`config.mk`:
```
export PLATFORM = ihp-sg13g2
export DESIGN_NAME = controlador_es
export DESIGN_NICKNAME = d
export VERILOG_FILES = /design/src/rtl/controlador_es.sv
export SDC_FILE = /design/constraint.sdc
export NUM_CORES = 1
export LEC_CHECK = 0
export ABC_CLOCK_PERIOD_IN_PS = 2600
export BUFFER_PORTS_ARGS = -buffer_cell sg13g2_buf_2
export CAP_MARGIN = 10
export CELL_PAD_IN_SITES_DETAIL_PLACEMENT = 0
export CELL_PAD_IN_SITES_GLOBAL_PLACEMENT = 1
export CORE_MARGIN = 17
export CORE_UTILIZATION = 40
export CTS_CLUSTER_SIZE = 5
export DETAILED_ROUTE_END_ITERATION = 12
export PLACE_DENSITY_LB_ADDON = 0.1
export SLEW_MARGIN = 0
export SYNTH_ARGS = -nofsm -noshare
export SYNTH_HDL_FRONTEND = slang
export SYNTH_SLANG_ARGS = --single-unit
```
`constraint.sdc`:
```
create_clock -name clk -period 2.6 [get_ports clk]
set_clock_uncertainty 0.2 [all_clocks]
set_input_delay 0.52 -clock clk [delete_from_list [all_inputs] [get_ports clk]]
set_output_delay 0.52 -clock clk [all_outputs]
set_load 0.05 [all_outputs]
```
`src/rtl/controlador_es.sv`:
```
// I/O sequencer for the Forth core: valid/ready handshakes on the input/output ports, PC hold via haltES.
// Optional wait-state abort is enabled by defining ES_TIMEOUT_EN.
module controlador_es #(
  parameter int DATA_WIDTH     = 16,
  parameter int TIMEOUT_CICLOS = 1024
) (
  input  logic                  clk,
  input  logic                  rst_n,
  input  logic [1:0]            seletorES,
  input  logic [DATA_WIDTH-1:0] dado_t,
  input  logic                  in_valid,
  input  logic [DATA_WIDTH-1:0] in_data,
  output logic                  in_ready,
  output logic                  out_valid,
  output logic [DATA_WIDTH-1:0] out_data,
  input  logic                  out_ready,
  output logic                  haltES,
  output logic [DATA_WIDTH-1:0] dado_entrada,
  output logic                  es_concluido,
  output logic                  erro_es
);

  typedef enum logic [1:0] {
    OCIOSO         = 2'd0,
    ESPERA_ENTRADA = 2'd1,
    ESPERA_SAIDA   = 2'd2,
    CONCLUI        = 2'd3
  } estado_t;

  estado_t               r_estado;
  logic                  r_out_valid;
  logic [DATA_WIDTH-1:0] r_out_data;
  logic [DATA_WIDTH-1:0] r_dado_entrada;
  logic                  r_es_concluido;
  logic                  w_sel_le;
  logic                  w_sel_escreve;

  assign w_sel_le      = (seletorES == 2'b01);
  assign w_sel_escreve = (seletorES == 2'b10);

  // in_ready is only raised where a capture happens on the same edge, so one word per read
  assign in_ready = ((r_estado == OCIOSO) && w_sel_le) || (r_estado == ESPERA_ENTRADA);
  assign haltES   = ((r_estado == OCIOSO) && (w_sel_le || w_sel_escreve))
                  || (r_estado == ESPERA_ENTRADA) || (r_estado == ESPERA_SAIDA);

  assign out_valid    = r_out_valid;
  assign out_data     = r_out_data;
  assign dado_entrada = r_dado_entrada;
  assign es_concluido = r_es_concluido;

`ifdef ES_TIMEOUT_EN
  localparam int CW = (TIMEOUT_CICLOS > 1) ? $clog2(TIMEOUT_CICLOS) : 1;
  localparam logic [CW-1:0] CNT_MAX = CW'(TIMEOUT_CICLOS - 1);

  logic [CW-1:0] r_cnt;
  logic          r_erro_es;
  logic          w_expirou;

  assign w_expirou = (r_cnt == CNT_MAX);
  assign erro_es   = r_erro_es;
`else
  assign erro_es   = 1'b0;
`endif

  always_ff @(posedge clk or negedge rst_n) begin
    if (!rst_n) begin
      r_estado       <= OCIOSO;
      r_out_valid    <= 1'b0;
      r_out_data     <= '0;
      r_dado_entrada <= '0;
      r_es_concluido <= 1'b0;
`ifdef ES_TIMEOUT_EN
      r_cnt          <= '0;
      r_erro_es      <= 1'b0;
`endif
    end else begin
      r_es_concluido <= 1'b0;
`ifdef ES_TIMEOUT_EN
      r_erro_es      <= 1'b0;
`endif
      case (r_estado)
        OCIOSO: begin
`ifdef ES_TIMEOUT_EN
          r_cnt <= '0;
`endif
          if (w_sel_le) begin
            if (in_valid) begin
              r_dado_entrada <= in_data;
              r_es_concluido <= 1'b1;
              r_estado       <= CONCLUI;
            end else begin
              r_estado <= ESPERA_ENTRADA;
            end
          end else if (w_sel_escreve) begin
            r_out_data  <= dado_t;
            r_out_valid <= 1'b1;
            r_estado    <= ESPERA_SAIDA;
          end
        end
        ESPERA_ENTRADA: begin
          if (in_valid) begin
            r_dado_entrada <= in_data;
            r_es_concluido <= 1'b1;
            r_estado       <= CONCLUI;
          end
`ifdef ES_TIMEOUT_EN
          else if (w_expirou) begin
            r_dado_entrada <= '0;
            r_es_concluido <= 1'b1;
            r_erro_es      <= 1'b1;
            r_estado       <= CONCLUI;
          end else begin
            r_cnt <= r_cnt + 1'b1;
          end
`endif
        end
        ESPERA_SAIDA: begin
          if (out_ready) begin
            r_out_valid    <= 1'b0;
            r_es_concluido <= 1'b1;
            r_estado       <= CONCLUI;
          end
`ifdef ES_TIMEOUT_EN
          else if (w_expirou) begin
            r_out_valid    <= 1'b0;
            r_es_concluido <= 1'b1;
            r_erro_es      <= 1'b1;
            r_estado       <= CONCLUI;
          end else begin
            r_cnt <= r_cnt + 1'b1;
          end
`endif
        end
        // seletorES is ignored here: the PC advances at the end of this cycle
        CONCLUI: r_estado <= OCIOSO;
        default: r_estado <= OCIOSO;
      endcase
    end
  end

endmodule

```
==> impl_metrics.tcl, run 1 <==
set metrics [dict create \
    criticalPathCategory "in -> out" \
    postCtsSetupBuffers 0 \
    ant_nets 0 \
    drt-wirelength-per-cell_um 28.1 \
    taps 0 \
    via_count 932 \
    root_buffer "buf_4" \
    drv_fanout 0 \
    hold_start "out_valid" \
    drtIter0Drc 30 \
    drv_slew 0 \
    leakage_nw 190 \
    grt_pass1_vias 1113 \
    required_ps 1880 \
    place_area_sq_um 3260 \
    finalWirelength_um 5110 \
    crit_chain "buf_2, nor2b_2, nor3_1, a22oi_1, buf_2" \
    vias_per_cell 5.12 \
    maxCapViolations 0 \
    nets 218 \
    min_period_over_period 0.656 \
    yosys_warnings 1 \
    die_h_um 115 \
    setup_viol 0 \
    tightest_slew_ps 409 \
    clk_latency_ps 220 \
    final.fill_count 332 \
    irDropWorstVdd_uv 3750 \
    gp_congestion 0.595 \
    cts_tree "built" \
    die_x_um 115 \
    cts.sinks 36 \
    cp_common_cell "buf_2" \
    setup_tns_ps 0 \
    grtUsageTotal 0.0556 \
    grt_pass1_wl_um 7500 \
    hold_class "reg -> reg" \
    clk_pin_slew_worst_paths_ps 40 \
    area_growth_pct 29.6 \
    ys_ff_latch 36 \
    final_area_sq_um 3410 \
    numCtsBuffers 9 \
    fmax_mhz 587 \
    outcome "completed" \
    arrival_ps 980 \
    worstSetupStartpointType "primary input" \
    end_kind "output pin" \
    ctsResizeCount 0 \
    min_period_ps 1700 \
    antenna_found_initial 0 \
    path_buf_inv 2 \
    row_count 20 \
    netlist_instances 90 \
    ios 75 \
    path_delay_family "buffers and inverters" \
    clockBufferDepth 2 \
    ctsHoldBuffers 0 \
    drcViolationCount 0 \
    rsz0062_at_grt "false" \
    dpl.hpwl_um 4180 \
    synth_nets 128 \
    final_hold_viol_count 0 \
    ys_types 18 \
    max_stage_delay_ps 150 \
    grt.overflow.total 0 \
    worstSetupStartpoint "seletorES[0]" \
    synth_area_sq_um 2630 \
    worst-path-max-fanout 3 \
    htree_levels 3 \
    n_antenna_cell 0 \
    cp_slowest_cell "buf_2" \
    slew_headroom 0.837 \
    avgSynthCellArea_sq_um 29.3 \
    ys_seq_area_frac 0.670 \
    p_per_area_nw_per_um2 714 \
    core_sq_um 6100 \
    numPortBuffers 73 \
    layout-drive-gt1-share 0.500 \
    regToRegStartpoint "r_estado[0]" \
    start_util 0.432 \
    grt_max_degree 9 \
    die-area_sq_um 13300 \
    dr.pass1.iters 3 \
]
layout by cell type, fill, tap and decap left out:
cell,n
a22oi_1,1
buf_1,11
buf_2,73
buf_4,9
dfrbpq_1,36
inv_1,4
mux2_1,25
mux2_2,7
nand2_1,3
nand2b_2,1
nand3b_1,1
nor2_1,2
nor2b_1,2
nor2b_2,1
nor3_1,1
o21ai_1,3
or3_1,1
tielo,1
state kept, by name, summed over array words and instances, names as in the netlist:
name,count
dado_entrada,16
es_concluido,1
out_data,16
out_valid,1
r_estado,2
path summary, 6_finish.rpt:
check,cells after the start,end,slack [ps]
worst max-delay path,5,haltES,900
worst min-delay path,2,out_valid,90
worst max register to register,3,dado_entrada[10],1190
worst min register to register,2,out_valid,90
max in group asynchronous,3,dado_entrada[13],1370
min in group asynchronous,1,dado_entrada[2],310
stage by stage:
stage | total power, W | util | std cells | hold slack, ps | setup slack, ps
2_1_floorplan | 0.00192 | - | 90 | 119 | 879
3_3_place_gp | 0.00219 | 0.535 | 169 | 79.6 | 818
3_5_place_dp | 0.00220 | 0.535 | 169 | 82.6 | 743
4_1_cts | 0.00246 | 0.560 | 182 | 94.4 | 893
5_1_grt | 0.00254 | 0.560 | 182 | 112 | 826
6_report | 0.00244 | 0.560 | 182 | 92.1 | 895
cell type report:
cell class	instances	area, sq um	share of cell area
flip-flops and latches	36	1760	0.517
multi-input cells	48	748	0.219
repair buffers	84	742	0.217
clock buffers	9	131	0.0383
clock inverters	4	21.8	0.00638
tie cells	1	7.26	0.00213
tightest hold or removal path, delay by kind of cell (launching register included):
family        cells  cell delay (ps)
simple gates      2               80
flops             1              180
cell usage after synthesis:
cell type  count  area (sq um)
buf_1          1          7.26
mux2_1        25           454
nand2b_2       1          14.5
mux2_2         7           140
nor2b_2        1          12.7
o21ai_1        3          27.2
buf_8          2          47.2
nand3b_1       1          12.7
nor3_1         1          9.07
nand2_1        3          21.8
buf_4          1          14.5
nor2_1         2          14.5
tielo          1          7.26
buf_16         1          45.4
or3_1          1          12.7
dfrbpq_1      36          1760
nor2b_1        2          18.1
a22oi_1        1          10.8
power by group:
group          total [W]  internal (W)  switching (W)
combinational   0.000956      0.000343       0.000612
sequential       0.00122       0.00113      0.0000976
clock           0.000256      0.000131       0.000125
total            0.00244       0.00160       0.000834
metal layers:
| metal | track usage | vias to the layer above | wire, um |
|---|---|---|---|
| Metal1 | - | 523 | - |
| Metal2 | 0.137 | 407 | 2710 |
| Metal3 | 0.0906 | 2 | 2400 |
| Metal4 | 0 | 0 | 1 |
| Metal5 | 0 | - | 0 |
cells by family after synthesis:
family,Yosys count,share of synthesized area
flip-flops,36,0.670
multiplexers,32,0.225
AND/OR/NAND/NOR,12,0.0441
buffers and inverters,5,0.0434
AO/OA/AOI/OAI,4,0.0145
other,1,0.00276
No activity file was read; power rests on OpenSTA's default activity.
==> run 2: changes to the inputs <==
Settings changed: ABC_CLOCK_PERIOD_IN_PS 2600 to 1400, CORE_UTILIZATION 40 to 34.
Clock period 2.6 ns to 1.4 ns, I/O delays scaled along.
==> run 2 against run 1 <==
Net effect:
- final area is 0.48% higher
- total power increased by 85%
- routed wire length fell by 2.6%
- sequential share of layout area fell by 0.25 points
- cell count is the same
- largest cell class unchanged
- largest power group unchanged
==> impl_metrics.tcl, run 2 (same netlist as run 1, synthesis figures left out) <==
set metrics [dict create \
    outcome "completed" \
    cts.sinks 36 \
    slew_headroom 0.915 \
    worst-path-max-fanout 8 \
    drv_fanout 0 \
    area_growth_pct 30.3 \
    dr.pass1.iters 3 \
    p_per_area_nw_per_um2 1320 \
    final_cell_mix "buf_2 (74), dfrbpq_1 (36), mux2_1 (25), buf_4 (11), buf_1 (8)" \
    core_sq_um 7260 \
    drtIter0Drc 32 \
    finalWirelength_um 4980 \
    htree_levels 3 \
    max_stage_delay_ps 240 \
    ant_nets 0 \
    dpl.hpwl_um 4110 \
    nets 218 \
    final_cell_count_no_fill 182 \
    metal4_length_um 11 \
    preCtsSetupSlack_ps 105 \
    row_count 22 \
    fin_ws_ps 101 \
    ctsHoldBuffers 0 \
    layout_commonest_cell "buf_2" \
    p_switching_w 0.00154 \
    rsz0062_at_grt "false" \
    postCtsSetupBuffers 0 \
    dr.max_layer_used "Metal4" \
    root_buffer "buf_4" \
    numCtsBuffers 9 \
    place_area_sq_um 3280 \
    antenna_found_initial 0 \
    die-area_sq_um 14900 \
    taps 0 \
    cp_slowest_cell "dfrbpq_1" \
    grt_pass1_vias 1113 \
    drv_slew 0 \
    seq_power_share 0.502 \
    numPortBuffers 73 \
    worstSetupStartpointType "flip-flop" \
    vias_per_cell 5.15 \
    grt_pass1_wl_um 7400 \
    end_kind "output pin" \
    n_antenna_cell 0 \
    wl_metal2_um 2590 \
    hold_class "in -> reg" \
    start_util 0.362 \
    final_hold_viol_count 0 \
    crit_chain "nor3_1, a22oi_1, buf_2" \
    criticalPathCategory "reg -> out" \
    grt.overflow.total 0 \
    setup_viol 0 \
    via_count 938 \
    finalPower_w 0.00452 \
    gp_congestion 0.531 \
    drcViolationCount 0 \
    dp_cells 169 \
    leakage_nw 263 \
    irDropWorstVdd_uv 16700 \
    clockBufferDepth 2 \
    required_ps 920 \
    final_area_sq_um 3430 \
    clk_latency_ps 220 \
    grtUsageTotal 0.0479 \
    layout-drive-gt1-share 0.516 \
    die_h_um 122 \
    arrival_ps 820 \
    sw_frac_of_total 0.341 \
    clk_pin_slew_worst_paths_ps 40 \
    comb_power_share 0.394 \
    tightest_slew_ps 213 \
    clock_power_share 0.104 \
    ctsResizeCount 0 \
    min_period_ps 1300 \
    min_period_over_period 0.928 \
    maxCapViolations 0 \
    wl_metal3_um 2370 \
    ios 75 \
    setup_tns_ps 0 \
    grt_max_degree 9 \
    p_int_w 0.00298 \
    drt-wirelength-per-cell_um 27.3 \
    cts_tree "built" \
    fmax_mhz 770 \
    die_x_um 122 \
]
==> run 2: worst paths after layout <==
path	start	end	slack [ps]	cells past startpoint
max in group asynchronous	rst_n	dado_entrada[6]	670	2
hold reg to reg	out_valid	out_valid	90	2
setup reg to reg	r_estado[0]	dado_entrada[12]	280	3
min in group asynchronous	rst_n	out_data[13]	210	2
hold / removal	dado_t[3]	out_data[3]	50	2
setup / recovery	r_estado[1]	haltES	100	3
==> run 2: cell type report <==
cell class,instances,area (sq um)
Fill cell,428,3840
Sequential cell,36,1760
Tie cell,1,7.26
Clock inverter,4,21.8
Multi-Input combinational cell,48,748
Timing Repair Buffer,84,758
Clock buffer,9,131
==> run 2: through the flow <==
step / utilization / hold slack (ps)
after floorplan: - / 119
after global placement: 0.451 / 79.6
after detailed placement: 0.451 / 81.4
after CTS: 0.472 / 41.8
after global routing: 0.472 / 30.3
final: 0.472 / 50.3
==> run 2: worst max-delay path, delay by kind of cell (launching register included) <==
kind,cells,cell delay (ps)
buffers and inverters,1,150
and+or+nand+nor,1,130
DFF,1,240
AOI/OAI and AO/OA,1,70
==> run 2: metal layers <==
metal | vias up | global-route usage
Metal2 | 412 | 0.115
Metal3 | 3 | 0.0800
Metal1 | 523 | -
Metal5 | - | 0
Metal4 | 0 | 0
==> run 2: power groups by stage <==
stage / clock (W) / sequential, W / combinational, W
final: 0.000472 / 0.00227 / 0.00178
after global routing: 0.000528 / 0.00232 / 0.00187
after CTS: 0.000484 / 0.00228 / 0.00181
after detailed placement: 0 / 0.00228 / 0.00181
after global placement: 0 / 0.00228 / 0.00180
after floorplan: 0 / 0.00305 / 0.000519
==> run 3: changes to the inputs <==
Settings changed: CELL_PAD_IN_SITES_DETAIL_PLACEMENT 0 to 1.
==> run 3 against run 2 <==
Net effect:
- sequential share of layout area unchanged
- total power grew 0.53%
- via count rose by 0.75%
- maximum frequency rose by 0.24%
- hold slack lost 2.4 ps
- final area is the same
- register-to-register slack worse by 20 ps
- global-route usage up 0.36 points
- non-clock buffer count unchanged
- sequential cell count is the same
- largest cell class unchanged
- largest power group unchanged
- highest routed layer is now Metal3
==> impl_metrics.tcl, run 3 (same netlist as run 1, synthesis figures left out) <==
set metrics [dict create \
    dpl.hpwl_um 4280 \
    cts.sinks 36 \
    drtIter0Drc 41 \
    grt_pass1_wl_um 7730 \
    cts_tree "built" \
    outcome "completed" \
    tightest_slew_ps 215 \
    grt_max_degree 9 \
    worstSetupStartpointType "flip-flop" \
    reg2reg_slack_ps 260 \
    drv_fanout 0 \
    area_growth_pct 30.3 \
    final_cell_mix "buf_2 (74), dfrbpq_1 (36), mux2_1 (25), buf_4 (11), buf_1 (8)" \
    end_kind "output pin" \
    drt-wirelength-per-cell_um 29.5 \
    start_util 0.362 \
    criticalPathCategory "reg -> out" \
    finalPower_w 0.00454 \
    fin_util 0.472 \
    grtUsageTotal 0.0514 \
    numCtsBuffers 9 \
    ctsHoldBuffers 0 \
    clockBufferDepth 2 \
    r2r-end "dado_entrada[12]" \
    die_h_um 122 \
    die-area_sq_um 14900 \
    hold_class "in -> reg" \
    layout_commonest_cell "buf_2" \
    drv_slew 0 \
    postCtsSetupBuffers 0 \
    row_count 22 \
    dr.pass1.iters 4 \
    taps 0 \
    ctsResizeCount 0 \
    leakage_nw 248 \
    whs_endpoint "dado_entrada[13]" \
    maxCapViolations 0 \
    htree_levels 3 \
    nets 218 \
    drcViolationCount 0 \
    hold_start "in_data[13]" \
    final_hold_viol_count 0 \
    holdPathStages 2 \
    setup_tns_ps 0 \
    min_period_ps 1300 \
    layout-drive-gt1-share 0.516 \
    arrival_ps 820 \
    vias_per_cell 5.19 \
    fmax_mhz 772 \
    min_period_over_period 0.925 \
    core_sq_um 7260 \
    final.fill_count 475 \
    p_per_area_nw_per_um2 1320 \
    gp_congestion 0.531 \
    regToRegStartpoint "r_estado[0]" \
    antenna_found_initial 0 \
    grt.overflow.total 0 \
    numPortBuffers 73 \
    worst-path-max-fanout 8 \
    clk_pin_slew_worst_paths_ps 40 \
    finalWirelength_um 5360 \
    irDropWorstVdd_uv 11100 \
    slew_headroom 0.914 \
    ios 75 \
    die_x_um 122 \
    grt_pass1_vias 1104 \
    setup_viol 0 \
    required_ps 920 \
    rsz0062_at_grt "false" \
    via_count 945 \
    clk_latency_ps 220 \
    root_buffer "buf_4" \
    n_antenna_cell 0 \
    ant_nets 0 \
    rr_worst_depth 3 \
]
## run 3: cell counts in the layout (fill, tap and decap cells not counted)
No cell type changed its count.
## run 3: final cells by class
type	count	area, sq um	area share
clock buffer	9	131	0.0381
sequential	36	1760	0.514
timing repair buffer	84	758	0.221
multi-input combinational	48	748	0.218
tie	1	7.26	0.00212
clock inverter	4	21.8	0.00635
## run 3: layer usage
layer	share of wire	GRT usage	wire, um
Metal4	0	0	0
Metal3	0.45	0.0795	2400
Metal5	0	0	0
Metal2	0.55	0.132	2960
## run 3: where the power goes
group / internal [W] / switching [W]
Combinational: 0.000642 / 0.00115
Sequential: 0.00209 / 0.000176
Clock: 0.000244 / 0.000239
Total: 0.00298 / 0.00156
## run 3: worst max path at each step
stage,cells after the start,end,startpoint,slack [ps]
final,3,haltES,r_estado[1],100
after global routing,3,haltES,r_estado[1],40
after CTS,3,haltES,r_estado[1],90
after detailed placement,5,dado_entrada[10],seletorES[0],60
after global placement,5,dado_entrada[10],seletorES[0],140
after floorplan,3,haltES,seletorES[0],160
## run 3: per-stage QoR
step	hold WS, ps	area (sq um)	cells	setup WS (ps)
floorplan	119	2630	90	159
global placement	79.6	3280	169	140
finish	47.9	3430	182	104
CTS	37.4	3430	182	92.2
detailed placement	83.0	3280	169	64.6
global route	21.9	3430	182	37.0
## run 3: critical path: stages (launching register included)
cell and delay (ps):
dfrbpq_1 240, nor3_1 130, a22oi_1 70, buf_2 150
